$ cat src/rtl/spi_master_pkg.sv
// Shared SPI constants: frame geometry, command encodings and the master FSM states.
// The SPI slave imports the same command constants.
package spi_pkg;

    localparam int FRAME_BITS = 10;
    localparam int DATA_BITS  = 8;

    localparam logic [1:0] CMD_WR_ADDR = 2'b00;
    localparam logic [1:0] CMD_WR_DATA = 2'b01;
    localparam logic [1:0] CMD_RD_ADDR = 2'b10;
    localparam logic [1:0] CMD_RD_DATA = 2'b11;

    typedef enum logic [2:0] {
        IDLE,
        CTRL,
        SEND,
        TURN,
        RECV,
        GAPW
    } state_t;

endpackage

$ cat src/rtl/spi_master_if.sv
// Command/response handshake between the local controller and spi_master.
// "master" is the controller side, "slave" is the spi_master side.
interface spi_master_if;
    import spi_pkg::*;

    logic                  cmd_valid;
    logic                  cmd_ready;
    logic [FRAME_BITS-1:0] cmd_data;
    logic [DATA_BITS-1:0]  rd_data;
    logic                  rd_valid;
    logic                  busy;
    logic                  done;

    modport master (
        output cmd_valid, cmd_data,
        input  cmd_ready, rd_data, rd_valid, busy, done
    );

    modport slave (
        input  cmd_valid, cmd_data,
        output cmd_ready, rd_data, rd_valid, busy, done
    );

endinterface

$ cat src/rtl/spi_shift_reg.sv
// Generic left-shifting register with parallel load; MSB is the serial output,
// sin enters at the LSB.
module spi_shift_reg #(
    parameter int W = 8
) (
    input  logic         clk,
    input  logic         rst,
    input  logic         load,
    input  logic [W-1:0] din,
    input  logic         shift,
    input  logic         sin,
    output logic [W-1:0] q
);

    always_ff @(posedge clk) begin
        if (rst)        q <= '0;
        else if (load)  q <= din;
        else if (shift) q <= {q[W-2:0], sin};
    end

endmodule

$ cat src/rtl/spi_master.sv
// SPI initiator clocked by clk itself: control bit + 10 command bits MSB-first on MOSI,
// optional turnaround and 8-bit MISO capture for read-data commands.
module spi_master
    import spi_pkg::*;
#(
    parameter int unsigned TURNAROUND = 2,
    parameter int unsigned GAP        = 1
) (
    input  logic         clk,
    input  logic         rst,
    spi_master_if.slave  bus,
    output logic         SS_n,
    output logic         MOSI,
    input  logic         MISO
);

    localparam int unsigned GAP_EFF   = (GAP < 1) ? 1 : GAP;
    localparam logic [3:0]  SEND_LAST = 4'(FRAME_BITS - 1);
    localparam logic [3:0]  RECV_LAST = 4'(DATA_BITS - 1);
    localparam logic [3:0]  TURN_LAST = 4'((TURNAROUND > 0) ? TURNAROUND - 1 : 0);
    localparam logic [3:0]  GAP_LAST  = 4'(GAP_EFF - 1);

    state_t                state;
    logic [3:0]            cnt;
    logic                  is_rd;
    logic                  cmd_ready;
    logic                  busy;
    logic                  done;
    logic                  rd_valid;
    logic [DATA_BITS-1:0]  rd_data;
    logic [FRAME_BITS-1:0] tx_q;
    logic [DATA_BITS-1:0]  rx_q;
    logic                  accept;
    logic                  tx_shift;
    logic                  rx_shift;
    logic                  unused_bits;

    assign accept   = (state == IDLE) && bus.cmd_valid && cmd_ready;
    assign tx_shift = (state == CTRL) || ((state == SEND) && (cnt != '0));
    // MISO is sampled on the edge that opens each RECV cycle, so the first
    // sample lands at the end of the last turnaround (or last SEND) cycle.
    assign rx_shift = ((state == TURN) && (cnt == '0))
                   || ((state == SEND) && (cnt == '0) && is_rd && (TURNAROUND == 0))
                   || ((state == RECV) && (cnt != '0));

    spi_shift_reg #(.W(FRAME_BITS)) u_tx (
        .clk(clk), .rst(rst), .load(accept), .din(bus.cmd_data),
        .shift(tx_shift), .sin(1'b0), .q(tx_q)
    );

    spi_shift_reg #(.W(DATA_BITS)) u_rx (
        .clk(clk), .rst(rst), .load(1'b0), .din('0),
        .shift(rx_shift), .sin(MISO), .q(rx_q)
    );

    assign unused_bits = ^{tx_q[FRAME_BITS-2:0], rx_q[DATA_BITS-1]};

    always_ff @(posedge clk) begin
        if (rst) begin
            state     <= IDLE;
            cnt       <= '0;
            is_rd     <= 1'b0;
            SS_n      <= 1'b1;
            MOSI      <= 1'b0;
            cmd_ready <= 1'b0;
            busy      <= 1'b0;
            done      <= 1'b0;
            rd_valid  <= 1'b0;
            rd_data   <= '0;
        end else begin
            done     <= 1'b0;
            rd_valid <= 1'b0;
            case (state)
                IDLE: begin
                    cmd_ready <= 1'b1;
                    if (accept) begin
                        state     <= CTRL;
                        is_rd     <= (bus.cmd_data[FRAME_BITS-1 -: 2] == CMD_RD_DATA);
                        SS_n      <= 1'b0;
                        MOSI      <= bus.cmd_data[FRAME_BITS-1];
                        cmd_ready <= 1'b0;
                        busy      <= 1'b1;
                    end
                end
                CTRL: begin
                    state <= SEND;
                    cnt   <= SEND_LAST;
                    MOSI  <= tx_q[FRAME_BITS-1];
                end
                SEND: begin
                    if (cnt != '0) begin
                        cnt  <= cnt - 4'd1;
                        MOSI <= tx_q[FRAME_BITS-1];
                    end else if (is_rd && (TURNAROUND > 0)) begin
                        state <= TURN;
                        cnt   <= TURN_LAST;
                        MOSI  <= 1'b0;
                    end else if (is_rd) begin
                        state <= RECV;
                        cnt   <= RECV_LAST;
                        MOSI  <= 1'b0;
                    end else begin
                        state <= GAPW;
                        cnt   <= GAP_LAST;
                        SS_n  <= 1'b1;
                        MOSI  <= 1'b0;
                        done  <= 1'b1;
                    end
                end
                TURN: begin
                    if (cnt != '0) begin
                        cnt <= cnt - 4'd1;
                    end else begin
                        state <= RECV;
                        cnt   <= RECV_LAST;
                    end
                end
                RECV: begin
                    if (cnt != '0) begin
                        cnt <= cnt - 4'd1;
                        if (cnt == 4'd1) begin
                            rd_data  <= {rx_q[DATA_BITS-2:0], MISO};
                            rd_valid <= 1'b1;
                        end
                    end else begin
                        state <= GAPW;
                        cnt   <= GAP_LAST;
                        SS_n  <= 1'b1;
                        done  <= 1'b1;
                    end
                end
                GAPW: begin
                    if (cnt != '0) begin
                        cnt <= cnt - 4'd1;
                    end else begin
                        state     <= IDLE;
                        cmd_ready <= 1'b1;
                        busy      <= 1'b0;
                    end
                end
                default: state <= IDLE;
            endcase
        end
    end

    assign bus.cmd_ready = cmd_ready;
    assign bus.busy      = busy;
    assign bus.done      = done;
    assign bus.rd_valid  = rd_valid;
    assign bus.rd_data   = rd_data;

endmodule

$ cat src/flat_wrapper.sv
// flat-port wrapper written by rule: the top's interface ports become plain ports
module spi_master_flat import spi_pkg::*;
#(
    parameter int unsigned TURNAROUND = 2,
    parameter int unsigned GAP        = 1
)
  (clk, rst, SS_n, MOSI, MISO, bus_cmd_valid, bus_cmd_data, bus_cmd_ready, bus_rd_data, bus_rd_valid, bus_busy, bus_done);
  spi_master_if bus_i ();
  input  logic clk;
  input  logic rst;
  output logic SS_n;
  output logic MOSI;
  input  logic MISO;
  input wire logic [$bits(bus_i.cmd_valid)-1:0] bus_cmd_valid;
  input wire logic [$bits(bus_i.cmd_data)-1:0] bus_cmd_data;
  output wire logic [$bits(bus_i.cmd_ready)-1:0] bus_cmd_ready;
  output wire logic [$bits(bus_i.rd_data)-1:0] bus_rd_data;
  output wire logic [$bits(bus_i.rd_valid)-1:0] bus_rd_valid;
  output wire logic [$bits(bus_i.busy)-1:0] bus_busy;
  output wire logic [$bits(bus_i.done)-1:0] bus_done;
  assign bus_i.cmd_valid = bus_cmd_valid;
  assign bus_i.cmd_data = bus_cmd_data;
  assign bus_cmd_ready = bus_i.cmd_ready;
  assign bus_rd_data = bus_i.rd_data;
  assign bus_rd_valid = bus_i.rd_valid;
  assign bus_busy = bus_i.busy;
  assign bus_done = bus_i.done;
  spi_master #(.TURNAROUND(TURNAROUND), .GAP(GAP)) u_core (.clk(clk), .rst(rst), .bus(bus_i), .SS_n(SS_n), .MOSI(MOSI), .MISO(MISO));
endmodule
$ cat config.mk
export PLATFORM = asap7
export DESIGN_NAME = spi_master_flat
export DESIGN_NICKNAME = d
export VERILOG_FILES = /design/src/rtl/spi_master_pkg.sv /design/src/rtl/spi_master_if.sv /design/src/rtl/spi_shift_reg.sv /design/src/rtl/spi_master.sv /design/src/flat_wrapper.sv
export SDC_FILE = /design/constraint.sdc
export NUM_CORES = 1
export LEC_CHECK = 0
export ABC_AREA = 1
export BUFFER_PORTS_ARGS = -buffer_cell BUFx3_ASAP7_75t_R
export CAP_MARGIN = 20
export CORE_MARGIN = 2.5
export CORE_UTILIZATION = 27
export CORNER = WC
export CTS_CLUSTER_SIZE = 12
export DETAILED_ROUTE_END_ITERATION = 7
export GPL_TIMING_DRIVEN = 0
export MAX_ROUTING_LAYER = M5
export PLACE_DENSITY = 0.47
export SYNTH_ARGS = -nofsm -noshare
export SYNTH_HDL_FRONTEND = slang
export SYNTH_HIERARCHICAL = 1
export SYNTH_MINIMUM_KEEP_SIZE = 0
export SYNTH_SLANG_ARGS = --single-unit
$ cat constraint.sdc
# times in ps, capacitances in fF
create_clock -name clk -period 420 [get_ports clk]
set_clock_uncertainty 5 [all_clocks]
set_input_delay 42 -clock clk [delete_from_list [all_inputs] [get_ports clk]]
set_output_delay 42 -clock clk [all_outputs]
set_load 0.5 [all_outputs]
== Yosys cells after proc, flatten, opt, wreduce, memory -nomap -nowiden ==
Index checks and enable logic that the tools add are counted.

* Input port bits: 14
* Output and inout bits: 14
* Bits in registers: 39
* Logic and storage cells: 86

* Bitwise operators: 2
* Mux-type cells: 33
* Eq/ne operators: 14
* Add/subtract/negate cells: 1
* Reductions and logical operators: 24

{| class="wikitable"
|+ Operators by type and width
! kind !! count
|-
| $mux W10 || 2
|-
| $pmux W4 S5 || 1
|-
| $mux W3 || 6
|-
| $pmux W3 S6 || 1
|-
| $mux W4 || 4
|-
| $mux W1 || 14
|-
| $ne A2 B2 Y1 const B || 5
|-
| $reduce_and A5 Y1 || 2
|-
| $reduce_and A2 Y1 || 4
|-
| $eq A3 B2 Y1 const B || 2
|-
| $eq A3 B3 Y1 const B || 2
|-
| $pmux W1 S2 || 3
|-
| $pmux W1 S3 || 2
|-
| $reduce_and A3 Y1 || 2
|-
| $reduce_bool A3 Y1 || 2
|-
| $logic_and A1 B1 Y1 || 5
|-
| $reduce_bool A5 Y1 || 1
|-
| $eq A4 B1 Y1 const B || 1
|-
| $logic_not A4 Y1 || 1
|-
| $ne A2 B1 Y1 const B || 2
|-
| $reduce_bool A2 Y1 || 2
|-
| $reduce_bool A4 Y1 || 1
|-
| $sub A4 B1 Y4 const B || 1
|-
| $eq A3 B1 Y1 const B || 1
|-
| other kinds (5) || 7
|}

== Longest topological paths before layout ==
Gate-level depths: netlist (run 1).

* Depth in word-level cells: 5
* Gate-level depth with buffers: 11
* Depth with buffers taken out: 9

== Cells and area by module ==
The synthesis (run 1) kept the hierarchy.

{| class="wikitable"
|+ Modules (own cells, without submodules)
! module !! seq. area each (µm²) !! area an instance (µm²) !! times used !! cells an instance
|-
| spi_master || 6.415 || 21.914 || 1 || 175
|-
| spi_shift_reg at u_core.u_tx || 2.916 || 8.763 || 1 || 69
|-
| spi_shift_reg at u_core.u_rx || 2.333 || 6.926 || 1 || 57
|}

== Worst setup path after synthesis (run 1) ==
No wires, ideal clock.

* Kind: reg-to-reg
* Start: reg u_core.state[0]
* End: reg u_core.u_rx.q[3]
* Period minus slack after synthesis: 396.5 ps
* Cell stages (with the launch flop): 10
* Library setup time: 29.9 ps
* Buffers on the path: 2
* Data arrival time: 361.6 ps
* Slack: 23.5 ps
* Data required time: 385.1 ps
* Cells stage by stage: DFFHQNx1 BUFx6f NAND2x2 NOR2x2 NAND2x1 INVx1 AO21x1 BUFx6f OR3x1 AOI21x1

* Cells in the longest elaborated chain, start to end: 3
* Elaborated cells on any way between the ends: 5
* Those cells by class: eq/ne (2); reduce/logical (3)

{| class="wikitable"
|+ Ends and longest elaborated chain
! item !! line !! text
|-
| from (decl) || spi_master.sv:23 || <nowiki>state_t state;</nowiki>
|-
| from (signal assigned) || spi_master.sv:60 || <nowiki>state <= IDLE;</nowiki>
|-
| from (signal assigned) || spi_master.sv:77 || <nowiki>state <= CTRL;</nowiki>
|-
| from (signal assigned) || spi_master.sv:86 || <nowiki>state <= SEND;</nowiki>
|-
| $eq A3 B2 Y1 or $eq A3 B3 Y1 (tied branches) || spi_master.sv:42, spi_master.sv:44 ||
|-
| $logic_and A1 B1 Y1, on equally long branches || spi_master.sv:42, spi_master.sv:44 ||
|-
| $logic_or A1 B1 Y1 * || spi_master.sv:44 || <nowiki>|| ((state == RECV) && (cnt != '0));</nowiki>
|-
| via u_core.rx_shift || spi_master.sv:35 || <nowiki>logic rx_shift;</nowiki>
|-
| to (signal assigned) || spi_shift_reg.sv:17 || <nowiki>else if (load) q <= din;</nowiki>
|-
| to (signal assigned) || spi_shift_reg.sv:18 || <nowiki>else if (shift) q <= {q[W-2:0], sin};</nowiki>
|-
| to (decl) || spi_shift_reg.sv:12 || <nowiki>output logic [W-1:0] q</nowiki>
|}

Mark *: on every way through the listed nets, which the timed path passes. The rest lies on a longest branch.
A chain may end at the register's enable or synchronous reset.

== Final worst setup path (run 1) ==
* Start: reg u_core.state[0]
* End: reg u_core.u_rx.q[0]

Same word-level chain as after synthesis.

==> qor.yml, run 1 <==
drt_iter0_markers: 14
drtAntennaViolNets: 0
seq_area_um2: 11.37
diodes: 0
maxSlewViolCount: 0
worstPathRequired_ps: 476
synth.avg_cell_area_um2: 0.1255
fin_nets: 366
max_slew_margin: 0.6893
final.fill_count: 651
io_pins: 28
fmax_mhz: 2501
multi_input_comb_area_um2: 21.02
start_kind: "flop"
tritoncts: "done"
drv_cap: 0
r2r_slack_ps: 20
initial_utilization: 0.2793
grt_pass1_vias: 2313
drt-total-wl_um: 674
cts_buffer_depth: 2
hold_violations: 0
grt.overflow.total: 0
fin_setup_tns_ps: 0
syn_to_final_growth_pct: 19.90
setup_violations: 0
core_area_um2: 131.7
hold_path_class: "input pin to flop"
vias_per_cell: 5.469
drtPass1Iterations: 3
drc: 0
synthCells: 293
grt_start_max_net_pins: 13
final.period_utilization: 0.9521
end_kind: "flop"
clk_pin_slew_worst_paths_ps: 38
fin_crit_ps: 399.9
die_area_um2: 277.9
clock_sinks: 39
vias: 2390
yosys_warnings: 35
die_x_um: 16.67
leakage_nw: 587.7
gp_congestion: 0.5241
path_class: "flop to flop"
status: "completed"
arrival_ps: 456
drive_gt1_frac: 0.3371
crit_path_max_fanout: 9
syn_area_um2: 36.77
cts_root_buffer: "BUFx4"
worst_slew_pin_slew_ps: 99.44
utilization: 0.3349
dp_hpwl_um: 531.7
cts_buffers: 5
hold_depth: 4
post_drt_wl_per_cell_um: 1.542
power_density_mw_per_mm2: 8708
r2r_cells: 9
ir_drop_mv: 2.429
num_rows: 42
rsz0062_at_grt: "no"
grt_pass1_wl_um: 1109
grt_usage: 0.04012
portBuffers: 26
htree_levels: 2
die_h_um: 16.67
final_cell_mix: "AOI21x1 (50), DFFHQNx1 (39), INVx1 (39)"
clk_latency_ps: 82
layout_commonest_cell: "AOI21x1"
-- worst paths after layout --
| check | start | to |
|---|---|---|
| max | u_core/state[0] | u_core/u_rx/q[0] |
| min | bus_cmd_data[7] | u_core/u_tx/q[7] |
| max reg2reg | u_core/state[0] | u_core/u_rx/q[0] |
| min reg2reg | u_core/bus.busy | u_core/bus.busy |
-- state kept, by name (all words and copies together), names as in the netlist --
signal,cells
u_core/bus.rd_data,8
u_core/u_tx/q,10
u_core/u_rx/q,7
u_core/cnt,4
u_core/state,3
u_core/SS_n,1
u_core/bus.done,1
u_core/MOSI,1
u_core/bus.cmd_ready,1
u_core/bus.busy,1
u_core/is_rd,1
u_core/bus.rd_valid,1
-- power by group --
part	total, mW	switching (mW)	internal [mW]
Clock	0.0590	0.0302	0.0288
Sequential	0.119	0.00711	0.111
Combinational	0.206	0.121	0.0848
Total	0.384	0.158	0.225
-- area by class of cell --
cell class | count | share of cell area
clock inverters | 1 | 0.001653
plain buffers | 17 | 0.05126
inverters | 45 | 0.04828
well taps | 84 | 0.05556
tie cells | 10 | 0.009921
flip-flops and latches | 39 | 0.2579
clock buffers | 7 | 0.01885
multi-input cells | 191 | 0.4769
repair buffers | 43 | 0.07970
-- what timing repair did --
action                                  4_1_cts  5_1_grt
setup buffers                                 2        5
resized for setup                             0        1
pin swaps                                     1        1
endpoints found under the setup margin        7       16
hold endpoints to repair                     20        0
hold buffers                                 10        0
-- per-layer routing --
metal	up-vias	track usage	routed length, um
M7	-	-	0
M6	0	-	0
M5	0	0.01527	38
M4	27	0.01092	32
M3	53	0.05982	325
M2	1269	0.06427	277
M1	1041	-	-
-- through the flow --
step,cell area [um2],std cells,hold WS [ps],power (mW),setup WS [ps]
floorplan,37.16,302,46.74,0.2996,24.19
global placement,41.89,412,73.41,0.3262,-9.491
detailed placement,41.89,412,75.80,0.3255,-8.121
CTS,43.67,432,4.667,0.3849,0.8122
global route,44.09,437,3.237,0.4013,0.3221
finish,44.09,437,7.639,0.3839,20.11
-- worst max-delay path: stages, from the launching register on --
cell      delay, ps
DFFHQNx1         85
BUFx6f           40
NAND2x2          32
NOR2x2           25
NAND2x1          28
INVx1            16
AO21x1           39
BUFx6f           35
OR3x1            50
AOI21x1          19
Power figures use the tool's default switching activity.
==> run 2: changes to the inputs <==
Settings changed: CORE_UTILIZATION 27 to 54, PLACE_DENSITY 0.47 to 0.77.
==> run 2 against run 1 <==
  * Sequential cell count is the same
  * First-iteration DRC count grew to 6.3 times the previous value
  * Routed wire length shrank 7.0%
  * Critical path type unchanged
  * Critical path depth shrank 1
  * Sequential share of layout area grew 0.36 points
  * Combinational power grew 2%
  * Sequential power is essentially flat
  * Count of clock-buffer cells in the layout is the same
  * Utilization grew 34 points
==> qor.yml, run 2 (synthesis gave the netlist of run 1 again) <==
die_h_um: 13.25  # -21%
clk_latency_ps: 79  # -3 ps
grt_pass1_vias: 2423  # +4.8%
tritoncts: "done"
portBuffers: 26  # unchanged
post_drt_wl_per_cell_um: 1.511  # -2.0%
grt.overflow.total: 0  # unchanged
instances_no_fill: 415  # -5.0%
final.period_utilization: 0.9635  # +0.01135
io_pins: 28  # unchanged
start_kind: "flop"
vias: 2438  # +2.0%
ir_drop_mv: 2.090  # -14%
drive_gt1_frac: 0.3445  # +0.007427
fin_nets: 371  # +1.4%
grt_start_max_net_pins: 12  # -1
top_regs: "u_core/u_tx/q: 10 flops, u_core/bus.rd_data: 8 flops, u_core/u_rx/q: 7 flops"
arrival_ps: 457  # +2 ps
power_frac_seq: 0.313  # +0.004
setup_violations: 0  # unchanged
core_area_um2: 64.27  # -51%
path_class: "flop to flop"
end_kind: "flop"
cts_buffers: 5  # unchanged
cpMaxStageDelayCell: "DFFHQNx1"
dpl-instance-area_um2: 41.13  # -1.8%
hold_violations: 0  # unchanged
initial_utilization: 0.5721  # +0.2928
drt_iter0_markers: 88  # +74
leakage_nw: 588.0  # about the same
worst_slew_pin_slew_ps: 97.51  # -1.928 ps
fin_setup_tns_ps: 0  # unchanged
drtPass1Iterations: 4  # +1
worstPathRequired_ps: 473  # -3 ps
dp_hpwl_um: 478.9  # -9.9%
fmax_mhz: 2471  # -1.2%
cts_root_buffer: "BUFx2"
max_slew_margin: 0.6953  # +0.006024
syn_to_final_growth_pct: 18.24
pwr-share-clk: 0.129  # -0.025
die_area_um2: 175.6  # -37%
drc: 0  # unchanged
crit_path_frequent_cell: "NAND2x2"
htree_levels: 2  # unchanged
clock_sinks: 39  # unchanged
diodes: 0  # unchanged
status: "completed"
power_density_mw_per_mm2: 8674  # -0.40%
pwr-share-comb: 0.558  # +0.020
fin_crit_ps: 404.7  # +4.769 ps
dpl.cell_count: 386  # -6.3%
top_register: "u_core/u_tx/q"
internal_power_mw: 0.2191  # -2.6%
p_sw_mw: 0.1574  # -0.61%
grt_pass1_wl_um: 1047  # -5.6%
drt-total-wl_um: 627  # -7.0%
clk_pin_slew_worst_paths_ps: 56  # +18 ps
largest_reg_flops: 10  # unchanged
drtAntennaViolNets: 0  # unchanged
vias_per_cell: 5.875  # +7.4%
layout_commonest_cell: "AOI21x1"
netSwitchingFraction: 0.4174  # +0.004897
hold_path_class: "input pin to flop"
crit_path_max_fanout: 10  # +1
grt_usage: 0.05746  # +0.01734
fin_area_um2: 43.48  # -1.4%
num_rows: 29  # -31%
slowest_delay_ps: 101  # +16 ps
maxSlewViolCount: 0  # unchanged
path_cells: "BUFx12f > NAND2x2 > NOR2x2 > NAND2x2 > NAND2x2 > BUFx2 > OR3x1 > AOI21x1"
cts_buffer_depth: 2  # unchanged
die_x_um: 13.25  # -21%
drv_cap: 0  # unchanged
final_cell_mix: "AOI21x1 (50), DFFHQNx1 (39), INVx1 (39)"
gp_congestion: 0.5996  # +14%
p_total_mw: 0.3771  # -1.8%
## run 2: cell count changes in the layout (fill, tap and decap cells not counted)
cell	change
BUFx2	+10
INVx3	-1
BUFx4	-5
## run 2: worst max-delay path: cells and delay by family, from the launching register on
| family | cells | cell delay, ps |
|---|---|---|
| AO/OA/AOI/OAI | 1 | 18 |
| AND/OR/NAND/NOR | 5 | 167 |
| flip-flops | 1 | 101 |
| buffers and inverters | 2 | 88 |
## run 2: path summary, 6_finish.rpt
check / from / endpoint / slack (ps) / cells after the start
max reg2reg: u_core/state[2] / u_core/u_tx/q[3] / 15 / 8
max: u_core/state[2] / u_core/u_tx/q[3] / 15 / 8
min reg2reg: u_core/bus.busy / u_core/bus.busy / 73 / 1
min: bus_cmd_data[6] / u_core/u_tx/q[6] / 7 / 4
## run 2: timing repair
item / in CTS / in global routing
gates resized for setup: 0 / 1
endpoints found under the setup margin: 7 / 17
setup buffers: 5 / 5
endpoints found under the hold margin: 21 / 3
hold buffers: 9 / 3
pin swaps: 2 / 2
## run 2: area by class of cell
cell class	instances	area, um2
multi-input combinational	191	21.02
timing repair buffer	48	3.878
buffer	17	2.260
tap	58	1.691
fill	369	20.79
tie	10	0.4374
clock buffer	7	0.6853
sequential	39	11.37
inverter	45	2.129
## run 2: power groups by stage
stage / Combinational, mW / Sequential (mW) / Clock [mW]
5_1_grt: 0.221 / 0.119 / 0.0518
3_3_place_gp: 0.200 / 0.123 / 0
2_1_floorplan: 0.178 / 0.122 / 0
4_1_cts: 0.205 / 0.118 / 0.0491
6_report: 0.211 / 0.118 / 0.0486
3_5_place_dp: 0.201 / 0.123 / 0
## run 2: per-layer routing
| metal | wire (um) | track usage | share of wire | up-vias |
|---|---|---|---|---|
| M7 | 0 | - | 0 | - |
| M6 | 0 | - | 0 | 0 |
| M5 | 26 | 0.01340 | 0.041 | 0 |
| M4 | 45 | 0.01828 | 0.072 | 31 |
| M3 | 324 | 0.09441 | 0.52 | 78 |
| M2 | 231 | 0.08689 | 0.37 | 1279 |
| M1 | - | - | - | 1050 |
## run 2: per-stage QoR
stage	utilization	setup WS, ps	hold slack, ps
2_1_floorplan	-	24.19	46.74
3_3_place_gp	0.6400	-1.851	73.09
3_5_place_dp	0.6400	-5.141	73.91
4_1_cts	0.6665	0.3231	0.3145
5_1_grt	0.6765	-0.4652	1.272
6_report	0.6765	15.35	7.249
==> run 3: changes to the inputs <==
Settings changed: CORE_UTILIZATION 54 to 35, PLACE_DENSITY 0.77 to 0.56.
Clock period 420 ps to 430 ps, I/O delays scaled along.
==> run 3 against run 2 <==
  * Fmax is 1.6% lower
  * Setup slack better by 3.3 ps
  * Non-clock buffer count stayed put
  * Count of clock-buffer cells in the layout is 1 higher
  * Critical path depth is 1 higher
  * Sequential cell count stayed put
  * Sequential share of layout area is 0.28 points lower
  * First-iteration DRC count is 59% lower
  * Clock power is 6.0% lower
  * Sequential power hardly changed
  * Critical path type unchanged
  * Critical endpoint is now u_core/u_rx/q[1]
==> qor.yml, run 3 (synthesis gave the netlist of run 1 again) <==
final_cell_mix: "AOI21x1 (50), DFFHQNx1 (39), INVx1 (39)"
worst_slew_pin_slew_ps: 99.40  # +1.891 ps
setup_violations: 0  # unchanged
p_sw_mw: 0.1531  # -2.7%
portBuffers: 26  # unchanged
drt_iter0_markers: 36  # -59%
pwr-share-comb: 0.557  # about the same
leakage_nw: 590.4  # +0.41%
top_regs: "u_core/u_tx/q: 10 flops, u_core/bus.rd_data: 8 flops, u_core/u_rx/q: 7 flops"
top_register: "u_core/u_tx/q"
ir_drop_mv: 2.950  # +41%
slowest_delay_ps: 92  # -9 ps
grt_pass1_wl_um: 1080  # +3.2%
internal_power_mw: 0.2100  # -4.2%
vias: 2398  # -1.6%
dpl.cell_count: 402  # +4.1%
layout_commonest_cell: "AOI21x1"
drc: 0  # unchanged
start_kind: "flop"
crit_path_frequent_cell: "BUFx6f"
largest_reg_flops: 10  # unchanged
cp.depth: 9  # +1
fin_area_um2: 43.94  # +1.1%
r2r-start: "u_core/state[0]"
end_kind: "flop"
drv_cap: 0  # unchanged
instances_no_fill: 432  # +4.1%
power_frac_seq: 0.318  # +0.005
final.period_utilization: 0.9566  # -0.006836
die_x_um: 15.25  # +15%
gp_congestion: 0.6007  # +0.18%
max_slew_margin: 0.6894  # -0.005909
utilization: 0.4310  # -0.2455
worstPathRequired_ps: 484  # +12 ps
cts_root_buffer: "BUFx2"
status: "completed"
dp_hpwl_um: 503.8  # +5.2%
rsz0062_at_grt: "no"
vias_per_cell: 5.551  # -5.5%
drtPass1Iterations: 2  # -2
hold_path_class: "input pin to flop"
post_drt_wl_per_cell_um: 1.493  # -1.2%
initial_utilization: 0.3606  # -0.2115
fin_nets: 371  # unchanged
grt_usage: 0.04644  # -0.01103
fin_crit_ps: 411.3  # +6.695 ps
grt.overflow.total: 0  # unchanged
r2r-end: "u_core/u_rx/q[1]"
path_cells: "BUFx6f > NAND2x2 > NOR2x2 > NAND2x1 > INVx1 > AO21x1 > BUFx6f > OR3x1 > AOI21x1"
r2r_slack_ps: 19  # +3 ps
r2r_cells: 9  # +1
cts_buffer_depth: 2  # unchanged
diodes: 0  # unchanged
worstSetupStartpoint: "u_core/state[0]"
pwr-share-clk: 0.126  # -0.003
grt_start_max_net_pins: 12  # unchanged
syn_to_final_growth_pct: 19.51
htree_levels: 2  # unchanged
crit_buf_inv: 3  # +1
clock_sinks: 39  # unchanged
clk_latency_ps: 83  # +4 ps
die_area_um2: 232.5  # +32%
fin_hold_ws_ps: 8.990  # +1.740 ps
arrival_ps: 466  # +8 ps
core_area_um2: 102.0  # +59%
setup.worst_path.end: "u_core/u_rx/q[1]"
io_pins: 28  # unchanged
fmax_mhz: 2431  # -1.6%
maxSlewViolCount: 0  # unchanged
hold_violations: 0  # unchanged
cpMaxStageDelayCell: "DFFHQNx1"
dpl-instance-area_um2: 41.60  # +1.1%
grt_pass1_vias: 2296  # -5.2%
fin_setup_tns_ps: 0  # unchanged
drtAntennaViolNets: 0  # unchanged
crit_path_max_fanout: 9  # -1
die_h_um: 15.25  # +15%
path_class: "flop to flop"
clk_pin_slew_worst_paths_ps: 59  # +3 ps
netSwitchingFraction: 0.4211  # +0.003618
drive_gt1_frac: 0.3436  # -0.0009624
power_density_mw_per_mm2: 8276  # -4.6%
cts_buffers: 5  # unchanged
path_delay_family: "simple AND/OR/NAND/NOR gates"
tritoncts: "done"
num_rows: 37  # +28%
drt-total-wl_um: 645  # +2.9%
run 3: power groups by stage:
stage                     registers, mW  logic [mW]  clock network [mW]
after global routing              0.117       0.213              0.0498
after CTS                         0.116       0.201              0.0474
after floorplan                   0.119       0.173                   0
after detailed placement          0.120       0.197                   0
final                             0.116       0.202              0.0457
after global placement            0.120       0.197                   0
run 3: area by class of cell:
class / instances / area, um2
tie: 10 / 0.4374
multi-input combinational: 191 / 20.97
tap: 74 / 2.158
sequential: 39 / 11.37
buffer: 17 / 2.260
inverter: 45 / 2.129
fill: 524 / 58.01
clock buffer: 8 / 0.6707
timing repair buffer: 48 / 3.951
run 3: timing repair:
item | in CTS | in global routing
pin swaps | 1 | 1
gates resized for setup | 0 | 0
endpoints found under the setup margin | 7 | 7
hold buffers | 12 | 2
endpoints found under the hold margin | 21 | 2
setup buffers | 3 | 5
run 3: per-layer routing:
layer  track usage  vias to the layer above  routed length [um]
M7               -                        -                   0
M6               -                        0                   0
M5         0.01337                        0                  32
M4         0.01620                       26                  39
M3         0.06946                       70                 315
M2         0.07490                     1251                 257
M1               -                     1051                   -
run 3: how the worst min path moves through the flow:
| stage | slack, ps | depth (start not counted) | to | from |
|---|---|---|---|---|
| 2_1_floorplan | 48 | 2 | u_core/is_rd | bus_cmd_data[9] |
| 3_3_place_gp | 73 | 1 | u_core/bus.busy | u_core/bus.busy |
| 3_5_place_dp | 75 | 1 | u_core/bus.busy | u_core/bus.busy |
| 4_1_cts | 2 | 4 | u_core/u_tx/q[6] | bus_cmd_data[6] |
| 5_1_grt | 3 | 4 | u_core/u_rx/q[0] | MISO |
| 6_report | 9 | 3 | u_core/bus.rd_data[7] | rst |
run 3: worst reg2reg max path: stages (launching register included):
cell and delay (ps):
DFFHQNx1 92, BUFx6f 42, NAND2x2 33, NOR2x2 26
NAND2x1 28, INVx1 16, AO21x1 40, BUFx6f 37
OR3x1 52, AOI21x1 18
run 3: metrics by stage:
stage,power (mW),setup WS (ps)
finish,0.3637,18.65
CTS,0.3644,2.836
global route,0.3798,2.538
detailed placement,0.3173,1.909
global placement,0.3173,4.603
floorplan,0.2926,34.19
